File: src/rtl/ifft_pkg.sv
// Shared types and constants for the 8-point streaming inverse FFT.
package ifft_pkg;
    localparam int N    = 8;
    localparam int W    = 16;
    localparam int FRAC = 12;

    localparam logic signed [W-1:0] TW_P707 = 16'sh0B50;
    localparam logic signed [W-1:0] TW_N707 = 16'shF4B0;
    localparam logic signed [31:0]  ROUND   = 32'sh800;

    typedef struct packed {
        logic signed [W-1:0] re;
        logic signed [W-1:0] im;
    } cplx_t;

    typedef enum logic [2:0] {
        ST_LOAD,
        ST_S1,
        ST_S2,
        ST_S3,
        ST_UNLOAD
    } state_t;

    // Multiply by +j: (re, im) -> (-im, re), negation wraps at W bits.
    function automatic cplx_t mul_j(cplx_t b);
        cplx_t r;
        r.re = -$signed(b.im);
        r.im = $signed(b.re);
        return r;
    endfunction
endpackage

File: src/rtl/ifft_bfly_scaled.sv
// Combinational radix-2 butterfly p = a+b, m = a-b at W+1 bits.
// IFFT_STAGE_SCALE_EN halves each output with round-half-up; otherwise outputs wrap to W bits.
module ifft_bfly_scaled
    import ifft_pkg::*;
(
    input  cplx_t a,
    input  cplx_t b,
    output cplx_t p,
    output cplx_t m
);
    logic signed [W:0] sr, si, dr, di;

    assign sr = $signed(a.re) + $signed(b.re);
    assign si = $signed(a.im) + $signed(b.im);
    assign dr = $signed(a.re) - $signed(b.re);
    assign di = $signed(a.im) - $signed(b.im);

`ifdef IFFT_STAGE_SCALE_EN
    assign p.re = W'((sr + 17'sd1) >>> 1);
    assign p.im = W'((si + 17'sd1) >>> 1);
    assign m.re = W'((dr + 17'sd1) >>> 1);
    assign m.im = W'((di + 17'sd1) >>> 1);
`else
    assign p.re = W'(sr);
    assign p.im = W'(si);
    assign m.re = W'(dr);
    assign m.im = W'(di);
`endif
endmodule

File: src/rtl/ifft_8_stream.sv
// Serial-in / serial-out 8-point radix-2 DIT inverse FFT, Q4.12 complex samples.
// Optional per-stage 1/2 scaling via IFFT_STAGE_SCALE_EN (see ifft_bfly_scaled).
//
// state  | meaning
// LOAD   | accept 8 bins X[0..7] into the input buffer, in_ready=1
// S1     | register stage-1 butterflies on bit-reversed pairs
// S2     | register stage-2 butterflies (+j twiddle on odd pairs)
// S3     | register stage-3 butterflies into the output buffer
// UNLOAD | stream x[0..7] with out_valid, out_last on x[7]
module ifft_8_stream
    import ifft_pkg::*;
#(
    parameter int W    = ifft_pkg::W,
    parameter int FRAC = ifft_pkg::FRAC
) (
    input  logic         clk,
    input  logic         reset,
    input  logic         in_valid,
    output logic         in_ready,
    input  logic [W-1:0] in_re,
    input  logic [W-1:0] in_im,
    output logic         out_valid,
    input  logic         out_ready,
    output logic [W-1:0] out_re,
    output logic [W-1:0] out_im,
    output logic         out_last
);
    state_t     state;
    logic [2:0] in_cnt;
    logic [2:0] out_cnt;

    cplx_t bufr [N];
    cplx_t s1   [N];
    cplx_t s2   [N];
    cplx_t obuf [N];

    cplx_t s1n  [N];
    cplx_t s2n  [N];
    cplx_t s3n  [N];
    cplx_t tw2  [4];
    cplx_t tw3  [4];

    // Products summed at 32 bits, rounded, then Q4.12 re-aligned with wrap.
    function automatic cplx_t cmul(cplx_t b, logic signed [W-1:0] wr, logic signed [W-1:0] wi);
        logic signed [2*W-1:0] pr;
        logic signed [2*W-1:0] pi;
        cplx_t r;
        pr   = $signed(b.re) * wr - $signed(b.im) * wi + ROUND;
        pi   = $signed(b.re) * wi + $signed(b.im) * wr + ROUND;
        r.re = W'(pr >>> FRAC);
        r.im = W'(pi >>> FRAC);
        return r;
    endfunction

    genvar i;
    for (i = 0; i < 4; i++) begin : g_st1
        localparam int A = ((i % 2) * 2) + (i / 2);
        ifft_bfly_scaled u_bf (
            .a(bufr[A]), .b(bufr[A+4]), .p(s1n[2*i]), .m(s1n[2*i+1])
        );
    end

    for (i = 0; i < 4; i++) begin : g_st2
        localparam int G = i / 2;
        localparam int J = i % 2;
        if (J == 0) begin : g_w0
            assign tw2[i] = s1[4*G+J+2];
        end else begin : g_wj
            assign tw2[i] = mul_j(s1[4*G+J+2]);
        end
        ifft_bfly_scaled u_bf (
            .a(s1[4*G+J]), .b(tw2[i]), .p(s2n[4*G+J]), .m(s2n[4*G+J+2])
        );
    end

    for (i = 0; i < 4; i++) begin : g_st3
        if (i == 0) begin : g_w0
            assign tw3[i] = s2[4];
        end else if (i == 1) begin : g_w1
            assign tw3[i] = cmul(s2[5], TW_P707, TW_P707);
        end else if (i == 2) begin : g_w2
            assign tw3[i] = mul_j(s2[6]);
        end else begin : g_w3
            assign tw3[i] = cmul(s2[7], TW_N707, TW_P707);
        end
        ifft_bfly_scaled u_bf (
            .a(s2[i]), .b(tw3[i]), .p(s3n[i]), .m(s3n[i+4])
        );
    end

    always_ff @(posedge clk) begin
        if (reset) begin
            state     <= ST_LOAD;
            in_cnt    <= '0;
            out_cnt   <= '0;
            in_ready  <= 1'b1;
            out_valid <= 1'b0;
            out_last  <= 1'b0;
            out_re    <= '0;
            out_im    <= '0;
            for (int k = 0; k < N; k++) begin
                bufr[k] <= '0;
                s1[k]   <= '0;
                s2[k]   <= '0;
                obuf[k] <= '0;
            end
        end else begin
            case (state)
                ST_LOAD: begin
                    if (in_valid && in_ready) begin
                        bufr[in_cnt].re <= in_re;
                        bufr[in_cnt].im <= in_im;
                        if (in_cnt == 3'd7) begin
                            in_cnt   <= '0;
                            in_ready <= 1'b0;
                            state    <= ST_S1;
                        end else begin
                            in_cnt <= in_cnt + 3'd1;
                        end
                    end
                end
                ST_S1: begin
                    for (int k = 0; k < N; k++) s1[k] <= s1n[k];
                    state <= ST_S2;
                end
                ST_S2: begin
                    for (int k = 0; k < N; k++) s2[k] <= s2n[k];
                    state <= ST_S3;
                end
                ST_S3: begin
                    for (int k = 0; k < N; k++) obuf[k] <= s3n[k];
                    // obuf is written this edge, so present x[0] straight from the stage output.
                    out_re    <= s3n[0].re;
                    out_im    <= s3n[0].im;
                    out_valid <= 1'b1;
                    out_last  <= 1'b0;
                    out_cnt   <= '0;
                    state     <= ST_UNLOAD;
                end
                ST_UNLOAD: begin
                    if (out_valid && out_ready) begin
                        if (out_cnt == 3'd7) begin
                            out_cnt   <= '0;
                            out_valid <= 1'b0;
                            out_last  <= 1'b0;
                            in_ready  <= 1'b1;
                            state     <= ST_LOAD;
                        end else begin
                            out_cnt  <= out_cnt + 3'd1;
                            out_re   <= obuf[out_cnt + 3'd1].re;
                            out_im   <= obuf[out_cnt + 3'd1].im;
                            out_last <= (out_cnt == 3'd6);
                        end
                    end
                end
                default: begin
                    state     <= ST_LOAD;
                    in_cnt    <= '0;
                    out_cnt   <= '0;
                    in_ready  <= 1'b1;
                    out_valid <= 1'b0;
                    out_last  <= 1'b0;
                end
            endcase
        end
    end
endmodule
File: config.mk
export PLATFORM = ihp-sg13g2
export DESIGN_NAME = ifft_8_stream
export DESIGN_NICKNAME = d
export VERILOG_FILES = /design/src/rtl/ifft_pkg.sv /design/src/rtl/ifft_bfly_scaled.sv /design/src/rtl/ifft_8_stream.sv
export SDC_FILE = /design/constraint.sdc
export NUM_CORES = 2
export LEC_CHECK = 0
export BUFFER_PORTS_ARGS = -buffer_cell sg13g2_buf_2
export CORE_MARGIN = 17
export CORE_UTILIZATION = 30
export DETAILED_ROUTE_END_ITERATION = 6
export GPL_TIMING_DRIVEN = 0
export HOLD_SLACK_MARGIN = 0.15
export PLACE_DENSITY_LB_ADDON = 0.12
export SYNTH_ARGS = -nofsm -noshare
export SYNTH_HDL_FRONTEND = slang
export SYNTH_SLANG_ARGS = --single-unit
File: constraint.sdc
create_clock -name clk -period 6.26 [get_ports clk]
set_clock_uncertainty 0.1 [all_clocks]
set_input_delay 0.313 -clock clk [delete_from_list [all_inputs] [get_ports clk]]
set_output_delay 0.313 -clock clk [all_outputs]
set_load 0.005 [all_outputs]
File: ihp-sg13g2_excerpts/config.mk
# From ihp-sg13g2/config.mk (excerpt)
# The design's config.mk overrides what is set with ?=.
export DONT_USE_CELLS += \
sg13g2_lgcp_1 \
sg13g2_sighold \
sg13g2_slgcp_1 \
sg13g2_dfrbp_2
export MIN_ROUTING_LAYER    ?= Metal2
export MAX_ROUTING_LAYER    ?= Metal5
File: ihp-sg13g2_excerpts/tech.lef
# From ihp-sg13g2/lef/sg13g2_tech.lef (excerpt)
LAYER Metal2
  TYPE ROUTING ;
  DIRECTION VERTICAL ;
  PITCH 0.48 ;
  WIDTH 0.20 ;
END Metal2
LAYER Metal3
  TYPE ROUTING ;
  DIRECTION HORIZONTAL ;
  PITCH 0.42 ;
  WIDTH 0.20 ;
END Metal3
LAYER Metal4
  TYPE ROUTING ;
  DIRECTION VERTICAL ;
  PITCH 0.48 ;
  WIDTH 0.20 ;
END Metal4
LAYER Metal5
  TYPE ROUTING ;
  DIRECTION HORIZONTAL ;
  PITCH 0.42 ;
  WIDTH 0.20 ;
END Metal5
# From ihp-sg13g2/lef/sg13g2_stdcell.lef (excerpt)
SITE CoreSite
  CLASS CORE ;
  SIZE 0.48 BY 3.78 ;
END CoreSite
File: ihp-sg13g2_excerpts/setRC.tcl
# From ihp-sg13g2/setRC.tcl (excerpt)
# Resistance in kohm and capacitance in pF, per um of wire. Final timing uses extracted values instead.
set_layer_rc -layer Metal2 -resistance 2.53519E-03 -capacitance 1.69121E-04
set_layer_rc -layer Metal3 -resistance 1.54329E-03 -capacitance 1.82832E-04
set_layer_rc -layer Metal4 -resistance 6.31424E-04 -capacitance 1.66454E-04
set_layer_rc -layer Metal5 -resistance 6.84051E-04 -capacitance 8.57431E-05
set_wire_rc -signal -resistance 2.07259E-03 -capacitance 1.73072E-04
set_wire_rc -clock -resistance 2.48603E-03 -capacitance 1.44812E-04
File: ihp-sg13g2_excerpts/cells.lib
/* Excerpt of the cell library that the flow read, with its values unchanged. It holds, for a
   selection of cell families, the type with the most instances after synthesis. It also covers part
   of the worst setup path after synthesis. Some of that path's arcs have their delay table, with
   only the index points near the path's slews and loads. Where several tables fit an arc's edges,
   the slowest sets its delay; tables that set no delay on this path are left out. Further tables
   are examples, with their first few index points only. Other cells, attributes and tables are
   omitted. */
/* ihp-sg13g2/lib/sg13g2_stdcell_typ_1p20V_25C.lib */
library (sg13g2_stdcell_typ_1p20V_25C) {
  delay_model : table_lookup;
  capacitive_load_unit (1,pf);
  leakage_power_unit : "1pW";
  time_unit : "1ns";
  voltage_unit : "1V";
  input_threshold_pct_fall : 50;
  input_threshold_pct_rise : 50;
  nom_temperature : 25;
  nom_voltage : 1.2;
  output_threshold_pct_fall : 50;
  output_threshold_pct_rise : 50;
  slew_lower_threshold_pct_fall : 20;
  slew_lower_threshold_pct_rise : 20;
  slew_upper_threshold_pct_fall : 80;
  slew_upper_threshold_pct_rise : 80;
  operating_conditions (sg13g2_stdcell_typ_1p20V_25C) {
    process : 1;
    temperature : 25;
    voltage : 1.2;
  }
  power_lut_template (POWER_7x7ds1) {
    variable_1 : input_transition_time;
    variable_2 : total_output_net_capacitance;
  }
  lu_table_template (TIMING_DELAY_7x7ds1) {
    variable_1 : input_net_transition;
    variable_2 : total_output_net_capacitance;
  }
  cell (sg13g2_a21oi_1) {
    area : 9.072;
    pin (Y) {
      direction : "output";
      function : "!((A1*A2)+B1)";
      timing () {
        related_pin : "A2";
        timing_sense : negative_unate;
        timing_type : combinational;
        cell_rise (TIMING_DELAY_7x7ds1) {
          index_1 ("0.0186, 0.0966");
          index_2 ("0.001, 0.0234");
          values ( \
            "0.0549455, 0.186451", \
            "0.0831245, 0.219637" \
          );
        }
      }
    }
    pin (A1) {
      direction : "input";
      capacitance : 0.00301392;
    }
    pin (A2) {
      direction : "input";
      capacitance : 0.00304949;
    }
    pin (B1) {
      direction : "input";
      capacitance : 0.00287829;
    }
  }
  cell (sg13g2_buf_1) {
    area : 7.2576;
    cell_leakage_power : 110.317;
    pin (X) {
      direction : "output";
      function : "A";
      timing () {
        related_pin : "A";
        timing_sense : positive_unate;
        timing_type : combinational;
        cell_rise (TIMING_DELAY_7x7ds1) {
          index_1 ("0.0186, 0.0966");
          index_2 ("0.0234, 0.039");
          values ( \
            "0.115315, 0.158891", \
            "0.149228, 0.192875" \
          );
        }
      }
    }
    pin (A) {
      direction : "input";
      capacitance : 0.00226339;
    }
  }
  cell (sg13g2_dfrbpq_1) {
    area : 48.9888;
    pin (Q) {
      direction : "output";
      function : "IQ";
      timing () {
        related_pin : "CLK";
        timing_sense : non_unate;
        timing_type : rising_edge;
        cell_rise (TIMING_DELAY_7x7ds1) {
          index_1 ("0.0186, 0.0966");
          index_2 ("0.001, 0.0234");
          values ( \
            "0.156312, 0.221556", \
            "0.193883, 0.259702" \
          );
        }
      }
    }
    pin (CLK) {
      direction : "input";
      capacitance : 0.00276968;
    }
    pin (D) {
      direction : "input";
      capacitance : 0.00141962;
    }
    pin (RESET_B) {
      direction : "input";
      capacitance : 0.00508666;
    }
    ff (IQ,IQN) {
      clear : "RESET_B'";
      clocked_on : "CLK";
      next_state : "D";
    }
  }
  cell (sg13g2_mux2_1) {
    area : 18.144;
    pin (X) {
      direction : "output";
      function : "(!S*A0)+(S*A1)";
      timing () {
        related_pin : "S";
        timing_sense : positive_unate;
        timing_type : combinational;
        when : "(!A0 * A1)";
        cell_rise (TIMING_DELAY_7x7ds1) {
          index_1 ("0.0186, 0.0966, 0.174");
          index_2 ("0.001, 0.0234, 0.039");
          values ( \
            "0.0808728, 0.150152, 0.193838", \
            "0.113414, 0.183284, 0.227079", \
            "0.136715, 0.207691, 0.251577" \
          );
        }
      }
    }
    pin (A0) {
      direction : "input";
      capacitance : 0.00278055;
    }
    pin (A1) {
      direction : "input";
      capacitance : 0.00288461;
    }
    pin (S) {
      direction : "input";
      capacitance : 0.00505031;
    }
  }
  cell (sg13g2_nand2_1) {
    area : 7.2576;
    cell_leakage_power : 81.2456;
    pin (Y) {
      direction : "output";
      function : "!(A*B)";
      internal_power () {
        related_pin : "B";
        rise_power (POWER_7x7ds1) {
          index_1 ("0.0186, 0.0966");
          index_2 ("0.001, 0.0234");
          values ( \
            "0.00191815, 0.00206323", \
            "0.00176814, 0.00192937" \
          );
        }
      }
    }
    pin (A) {
      direction : "input";
      capacitance : 0.00288593;
    }
    pin (B) {
      direction : "input";
      capacitance : 0.00297812;
    }
  }
  cell (sg13g2_nand3_1) {
    area : 9.072;
    pin (Y) {
      direction : "output";
      function : "!(A*B*C)";
      timing () {
        related_pin : "B";
        timing_sense : negative_unate;
        timing_type : combinational;
        cell_fall (TIMING_DELAY_7x7ds1) {
          index_1 ("0.0186, 0.0966");
          index_2 ("0.001, 0.0234");
          values ( \
            "0.0533148, 0.188643", \
            "0.0793009, 0.223065" \
          );
        }
      }
    }
    pin (A) {
      direction : "input";
      capacitance : 0.00287977;
    }
    pin (B) {
      direction : "input";
      capacitance : 0.00300949;
    }
    pin (C) {
      direction : "input";
      capacitance : 0.00297917;
    }
  }
  cell (sg13g2_nor2_1) {
    area : 7.2576;
    cell_leakage_power : 82.9235;
    pin (Y) {
      direction : "output";
      function : "!(A+B)";
    }
    pin (A) {
      direction : "input";
      capacitance : 0.00304068;
    }
    pin (B) {
      direction : "input";
      capacitance : 0.00291906;
    }
  }
  cell (sg13g2_o21ai_1) {
    area : 9.072;
    cell_leakage_power : 126.64;
    pin (Y) {
      direction : "output";
      function : "!((A1+A2)*B1)";
    }
    pin (A1) {
      direction : "input";
      capacitance : 0.00337155;
    }
    pin (A2) {
      direction : "input";
      capacitance : 0.0033406;
    }
    pin (B1) {
      direction : "input";
      capacitance : 0.00320963;
    }
  }
  cell (sg13g2_xnor2_1) {
    area : 14.5152;
    cell_leakage_power : 194.767;
    pin (Y) {
      direction : "output";
      function : "!(A^B)";
      internal_power () {
        related_pin : "B";
        rise_power (POWER_7x7ds1) {
          index_1 ("0.0186, 0.0966, 0.174");
          index_2 ("0.001, 0.0234");
          values ( \
            "0.00795466, 0.0079216", \
            "0.00761747, 0.00777512", \
            "0.00762305, 0.00778906" \
          );
        }
      }
    }
    pin (A) {
      direction : "input";
      capacitance : 0.00562179;
    }
    pin (B) {
      direction : "input";
      capacitance : 0.00508831;
    }
  }
}
# --- Use of the excerpt's cells after synthesis ---
synth_cells_by_type:
  columns: ["lib_cell", "n", "area_um2"]
  rows:
  - ["nand2_1", 1849, 13419.3]
  - ["buf_1", 1528, 11089.6]
  - ["xnor2_1", 1379, 20016.5]
  - ["o21ai_1", 1370, 12428.6]
  - ["nor2_1", 1150, 8346.2]
  - ["dfrbpq_1", 1052, 51536.2]
  - ["a21oi_1", 963, 8736.3]
  - ["nand3_1", 293, 2658.1]
  - ["mux2_1", 121, 2195.4]
  - ["other types (34)", 3928, 44730.5]
  - ["all cells", 13633, 175156.8]

# --- Worst setup path after synthesis, arc by arc ---
# OpenSTA, ideal clock, no wires.
synth_path_start:
  path_kind: "reg-to-reg"
  launch_clock_arrival_ns: 0.0000
synth_path_arcs:
  columns: ["lib_cell", "pins", "edge_in_out", "in_slew_ns", "output_load_pF", "arc_delay_ns", "out_arrival_ns"]
  rows:
  - ["dfrbpq_1", "CLK -> Q", "rise -> rise", 0.0000, 0.0173, 0.1948, 0.1948]
  - ["buf_16", "A -> X", "rise -> rise", 0.0798, 0.0363, 0.0926, 0.2874]
  - ["and2_1", "B -> X", "rise -> rise", 0.0258, 0.0027, 0.0788, 0.3663]
  - ["buf_2", "A -> X", "rise -> rise", 0.0256, 0.0151, 0.0811, 0.4474]
  - ["xnor2_1", "A -> Y", "rise -> rise", 0.0426, 0.0023, 0.0864, 0.5338]
  - ["buf_1", "A -> X", "rise -> rise", 0.0563, 0.0255, 0.1376, 0.6713]
  - ["mux2_1", "S -> X", "rise -> rise", 0.1123, 0.0093, 0.1442, 0.8155]
  - ["nand3_1", "B -> Y", "rise -> fall", 0.0556, 0.0022, 0.0733, 0.8888]
  - ["buf_1", "A -> X", "fall -> fall", 0.0500, 0.0114, 0.0918, 0.9806]
  - ["nand3b_1", "C -> Y", "fall -> rise", 0.0454, 0.0031, 0.0486, 1.0292]
  - ["nand4_1", "D -> Y", "rise -> fall", 0.0416, 0.0022, 0.1004, 1.1296]
  - ["buf_1", "A -> X", "fall -> fall", 0.0652, 0.0116, 0.0989, 1.2285]
  - ["[17 not listed]", null, null, null, null, null, null]
  - ["buf_2", "A -> X", "rise -> rise", 0.0352, 0.0122, 0.0813, 3.3246]
  - ["o21ai_1", "A1 -> Y", "rise -> fall", 0.0374, 0.0026, 0.0596, 3.3842]
  - ["buf_2", "A -> X", "fall -> fall", 0.0376, 0.0089, 0.0806, 3.4648]
  - ["a221oi_1", "A2 -> Y", "fall -> rise", 0.0278, 0.0057, 0.1640, 3.6288]
  - ["nor4_2", "A -> Y", "rise -> fall", 0.1408, 0.0079, 0.0852, 3.7141]
  - ["a21oi_1", "B1 -> Y", "fall -> rise", 0.0556, 0.0058, 0.0865, 3.8006]
  - ["a21oi_2", "B1 -> Y", "rise -> fall", 0.0799, 0.0084, 0.0474, 3.8480]
  - ["buf_8", "A -> X", "fall -> fall", 0.0548, 0.0230, 0.0881, 3.9361]
  - ["o21ai_1", "A2 -> Y", "fall -> rise", 0.0254, 0.0031, 0.0760, 4.0121]
  - ["nand4_1", "D -> Y", "rise -> fall", 0.0700, 0.0051, 0.1327, 4.1448]
  - ["xnor2_1", "B -> Y", "fall -> fall", 0.0978, 0.0030, 0.1126, 4.2574]
  - ["a21oi_1", "A2 -> Y", "fall -> rise", 0.0406, 0.0014, 0.0653, 4.3228]
synth_path_end:
  arrival_time_ns: 4.3228
  required_ns: 6.0364
  setup_slack_ns: 1.7137

==> out/summary.txt <==
Outcome - complete, but fails checks
Failing checks - fanout limit
Max clock buf depth - 4
Register bit count reported by yosys - 1052
Multi-input logic area - 104000 um2
Num CTS Buffers - 181
Die H - 798.1 um
Die Area - 637000 um2
Clock transition at the registers of the reported paths - 30 ps
First-pass GRT wire length - 779.1 mm
Critical path depth - 46
Peak supply drop - 4.367 mV
Num Clock Sinks - 1052
R2R depth - 46
CTS tree - built
Most common cell after layout, fill and taps aside - buf_1
GR Overflow Total - 0
Hold WC Path Type - register to register
CP Capture Type - register
Post-route cell area - 197000 um2
Final hold slack - 191.4 ps
Placed Cells - 15244
Worst slew margin - 0.5931
Initial antenna violation count - 33
Slew of the pin with the lowest slew margin - 1020 ps
Clock Tree Root - buf_16
Final min period - 5887 ps
Worst Setup SP - s2[0][229]$_SDFFCE_PP0P_
DR iter-0 viols - 5804
Syn. warnings - 1
Mapped Cells - 13633
PortBufs - 37
Placed instance area - 186900 um2
Cell area power density - 83.11 nW/um2
LEAKAGE - 24640 nW
Via/cell ratio - 6.037
Worst reg2reg setup slack - 370 ps
Crit-path slowest cell - nor4_1
Core ar. - 580200 um2
Number of buffer and inverter stages on the critical path - 18
Worst R2R End - obuf[7][14]$_SDFFCE_PP0P_
Layout Cells excl Fill - 15550
Synthesized cell area - 175200 um2
CP peak stage delay - 260 ps
Design Power - 16.37 mW
Std-Cell Rows - 201
Max-slew violations - 0
Register area share after synthesis - 0.2942
Critical path arrival - 6100 ps
Worst skew pair latency - 460 ps
Tcrit/Tclk final - 0.9404
Max-Cap Viols - 0
CTS H-tree lvls - 5
I/O pin count - 71
Reg-to-Reg Start - s2[0][229]$_SDFFCE_PP0P_
Routed wl Metal4 - 27.21 mm
Via Count - 93876
Max-fanout violation count - 1
Setup crit end - obuf[7][14]$_SDFFCE_PP0P_
Tap Cells - 0
Fillers - 39158
Count of different cell masters after synthesis - 43
Detailed-route DRC error count - 0
Total negative slack - 0 ps
Wire length on Metal3 - 260.9 mm
Initial DRT Pass Iterations - 5
Syn_area_per_cell - 12.85 um2
Commonest cells after routing, fill and taps aside - buf_1, nand2_1, xnor2_1, o21ai_1, nor2_1
CP Launch Type - register
CP max FO - 8
Hold Fails Final Rpt - 0
Tot GR Track Use - 0.1118
# setup viols final - 0
Final #Nets - 15577
Critical path's top delay family - buffers and inverters
Share of cells above drive strength 1 - 0.05507
Vias in the first global route - 90557
GP Congestion - 0.5079
Largest net degree at the start of global routing - 17
CP required - 6470 ps
WL/cell - 36.78 um
Max Fclk - 0.1699 GHz
Initial core utilization - 0.3019
Sequential Area - 51540 um2
Chip width - 798.1 um
Final WL - 572.0 mm
Area Growth Syn to Fin - 12.46%
Kind of critical path - register to register
DRT Metal2 WL - 282.1 mm
Crit path top cell by count - buf_2
ANT nets after route - 0
Dpl hpwl - 491.0 mm
cells in the mapped netlist (all sizes together):
master,instances,share of area
and3,67,0.0049
nor4,75,0.0052
nand4,84,0.0052
buf,1974,0.097
xor2,534,0.044
a21o,485,0.035
a221oi,165,0.014
mux2,122,0.013
nor2,1161,0.048
a22oi,142,0.0088
dfrbpq,1052,0.29
xnor2,1379,0.11
nand3b,37,0.0027
nand2,1855,0.077
a21oi,989,0.052
mux4,60,0.013
or4,19,0.0016
or3,47,0.0034
o21ai,1370,0.071
and4,25,0.0021
nand3,293,0.015
and2,205,0.011
or2,118,0.0061
inv,505,0.016
nand2b,269,0.014
nor2b,162,0.0084
tiehi,1,0.000041
nor3,438,0.023
sequential cells by signal, indices dropped and copies added, names as in the netlist, 16 cells and up:
name    count
out_im     16
s1        248
out_re     16
bufr      256
obuf      252
s2        252
routing by layer:
layer / global-route usage / part of all wire / up-vias
Metal5: 0.0009291 / 0.0032 / -
Metal4: 0.005948 / 0.048 / 72
Metal3: 0.1871 / 0.46 / 2509
Metal2: 0.2594 / 0.49 / 43324
Metal1: - / - / 47971
cells by family after synthesis:
kind of cell / Yosys count / synth area share
flops: 1052 / 0.2942
mux: 182 / 0.02570
buf+inv: 2479 / 0.1132
xor+xnor: 1913 / 0.1585
simple gates: 4855 / 0.2276
compound gates: 3151 / 0.1806
other cells: 1 / 0.00004143
metrics by stage:
step,worst slack (ps),util
final,373.3,0.3395
after global routing,-46.19,0.3395
after CTS,2.771,0.3377
after detailed placement,-745.3,0.3222
after global placement,-40.71,0.3156
after floorplan,1714,-
final cells by class:
class                      instances  area share
sequential                      1052      0.2616
inverter                         505     0.01400
clock inverter                     1  0.00002763
clock buffer                     186     0.04272
multi-input combinational      10101      0.5278
timing repair buffer             674     0.02817
tie                             1052     0.03876
antenna                            5   0.0001382
buffer                          1974     0.08679
report_power, final:
group	internal, mW	switching, mW	total (mW)
clock	4.32	2.42	6.76
combinational	0.0962	0.362	0.460
sequential	9.15	0.00506	9.15
total	13.6	2.79	16.4
worst reg2reg max path, delay by kind of cell (launching register included):
family / cells / stage delay [ps]
DFF: 1 / 170
buffers and inverters: 18 / 2080
xor gates and xnor gates: 4 / 720
AOI/OAI and AO/OA: 9 / 800
and+or+nand+nor: 15 / 1870
what timing repair did:
item,CTS,global route
cloned,0,0
setup endpoints to repair,23,34
resized for setup,19,100
pin swaps,13,73
setup buffers,7,76
hold endpoints to repair,201,4
hold buffers,30,1
how the worst min path moves through the flow:
stage / start / end / cells after the start
after floorplan: obuf[6][0]$_SDFFCE_PP0P_ / obuf[6][0]$_SDFFCE_PP0P_ / 2
after global placement: s2[0][159]$_SDFFCE_PN0P_ / s2[0][159]$_SDFFCE_PN0P_ / 2
after detailed placement: obuf[2][0]$_SDFFCE_PN0P_ / obuf[2][0]$_SDFFCE_PN0P_ / 2
after CTS: in_re[8] / bufr[2][24]$_SDFFCE_PN0P_ / 2
after global routing: in_re[4] / bufr[6][20]$_SDFFCE_PN0P_ / 2
final: s2[0][159]$_SDFFCE_PN0P_ / s2[0][159]$_SDFFCE_PN0P_ / 2
Power figures use the tool's default switching activity.
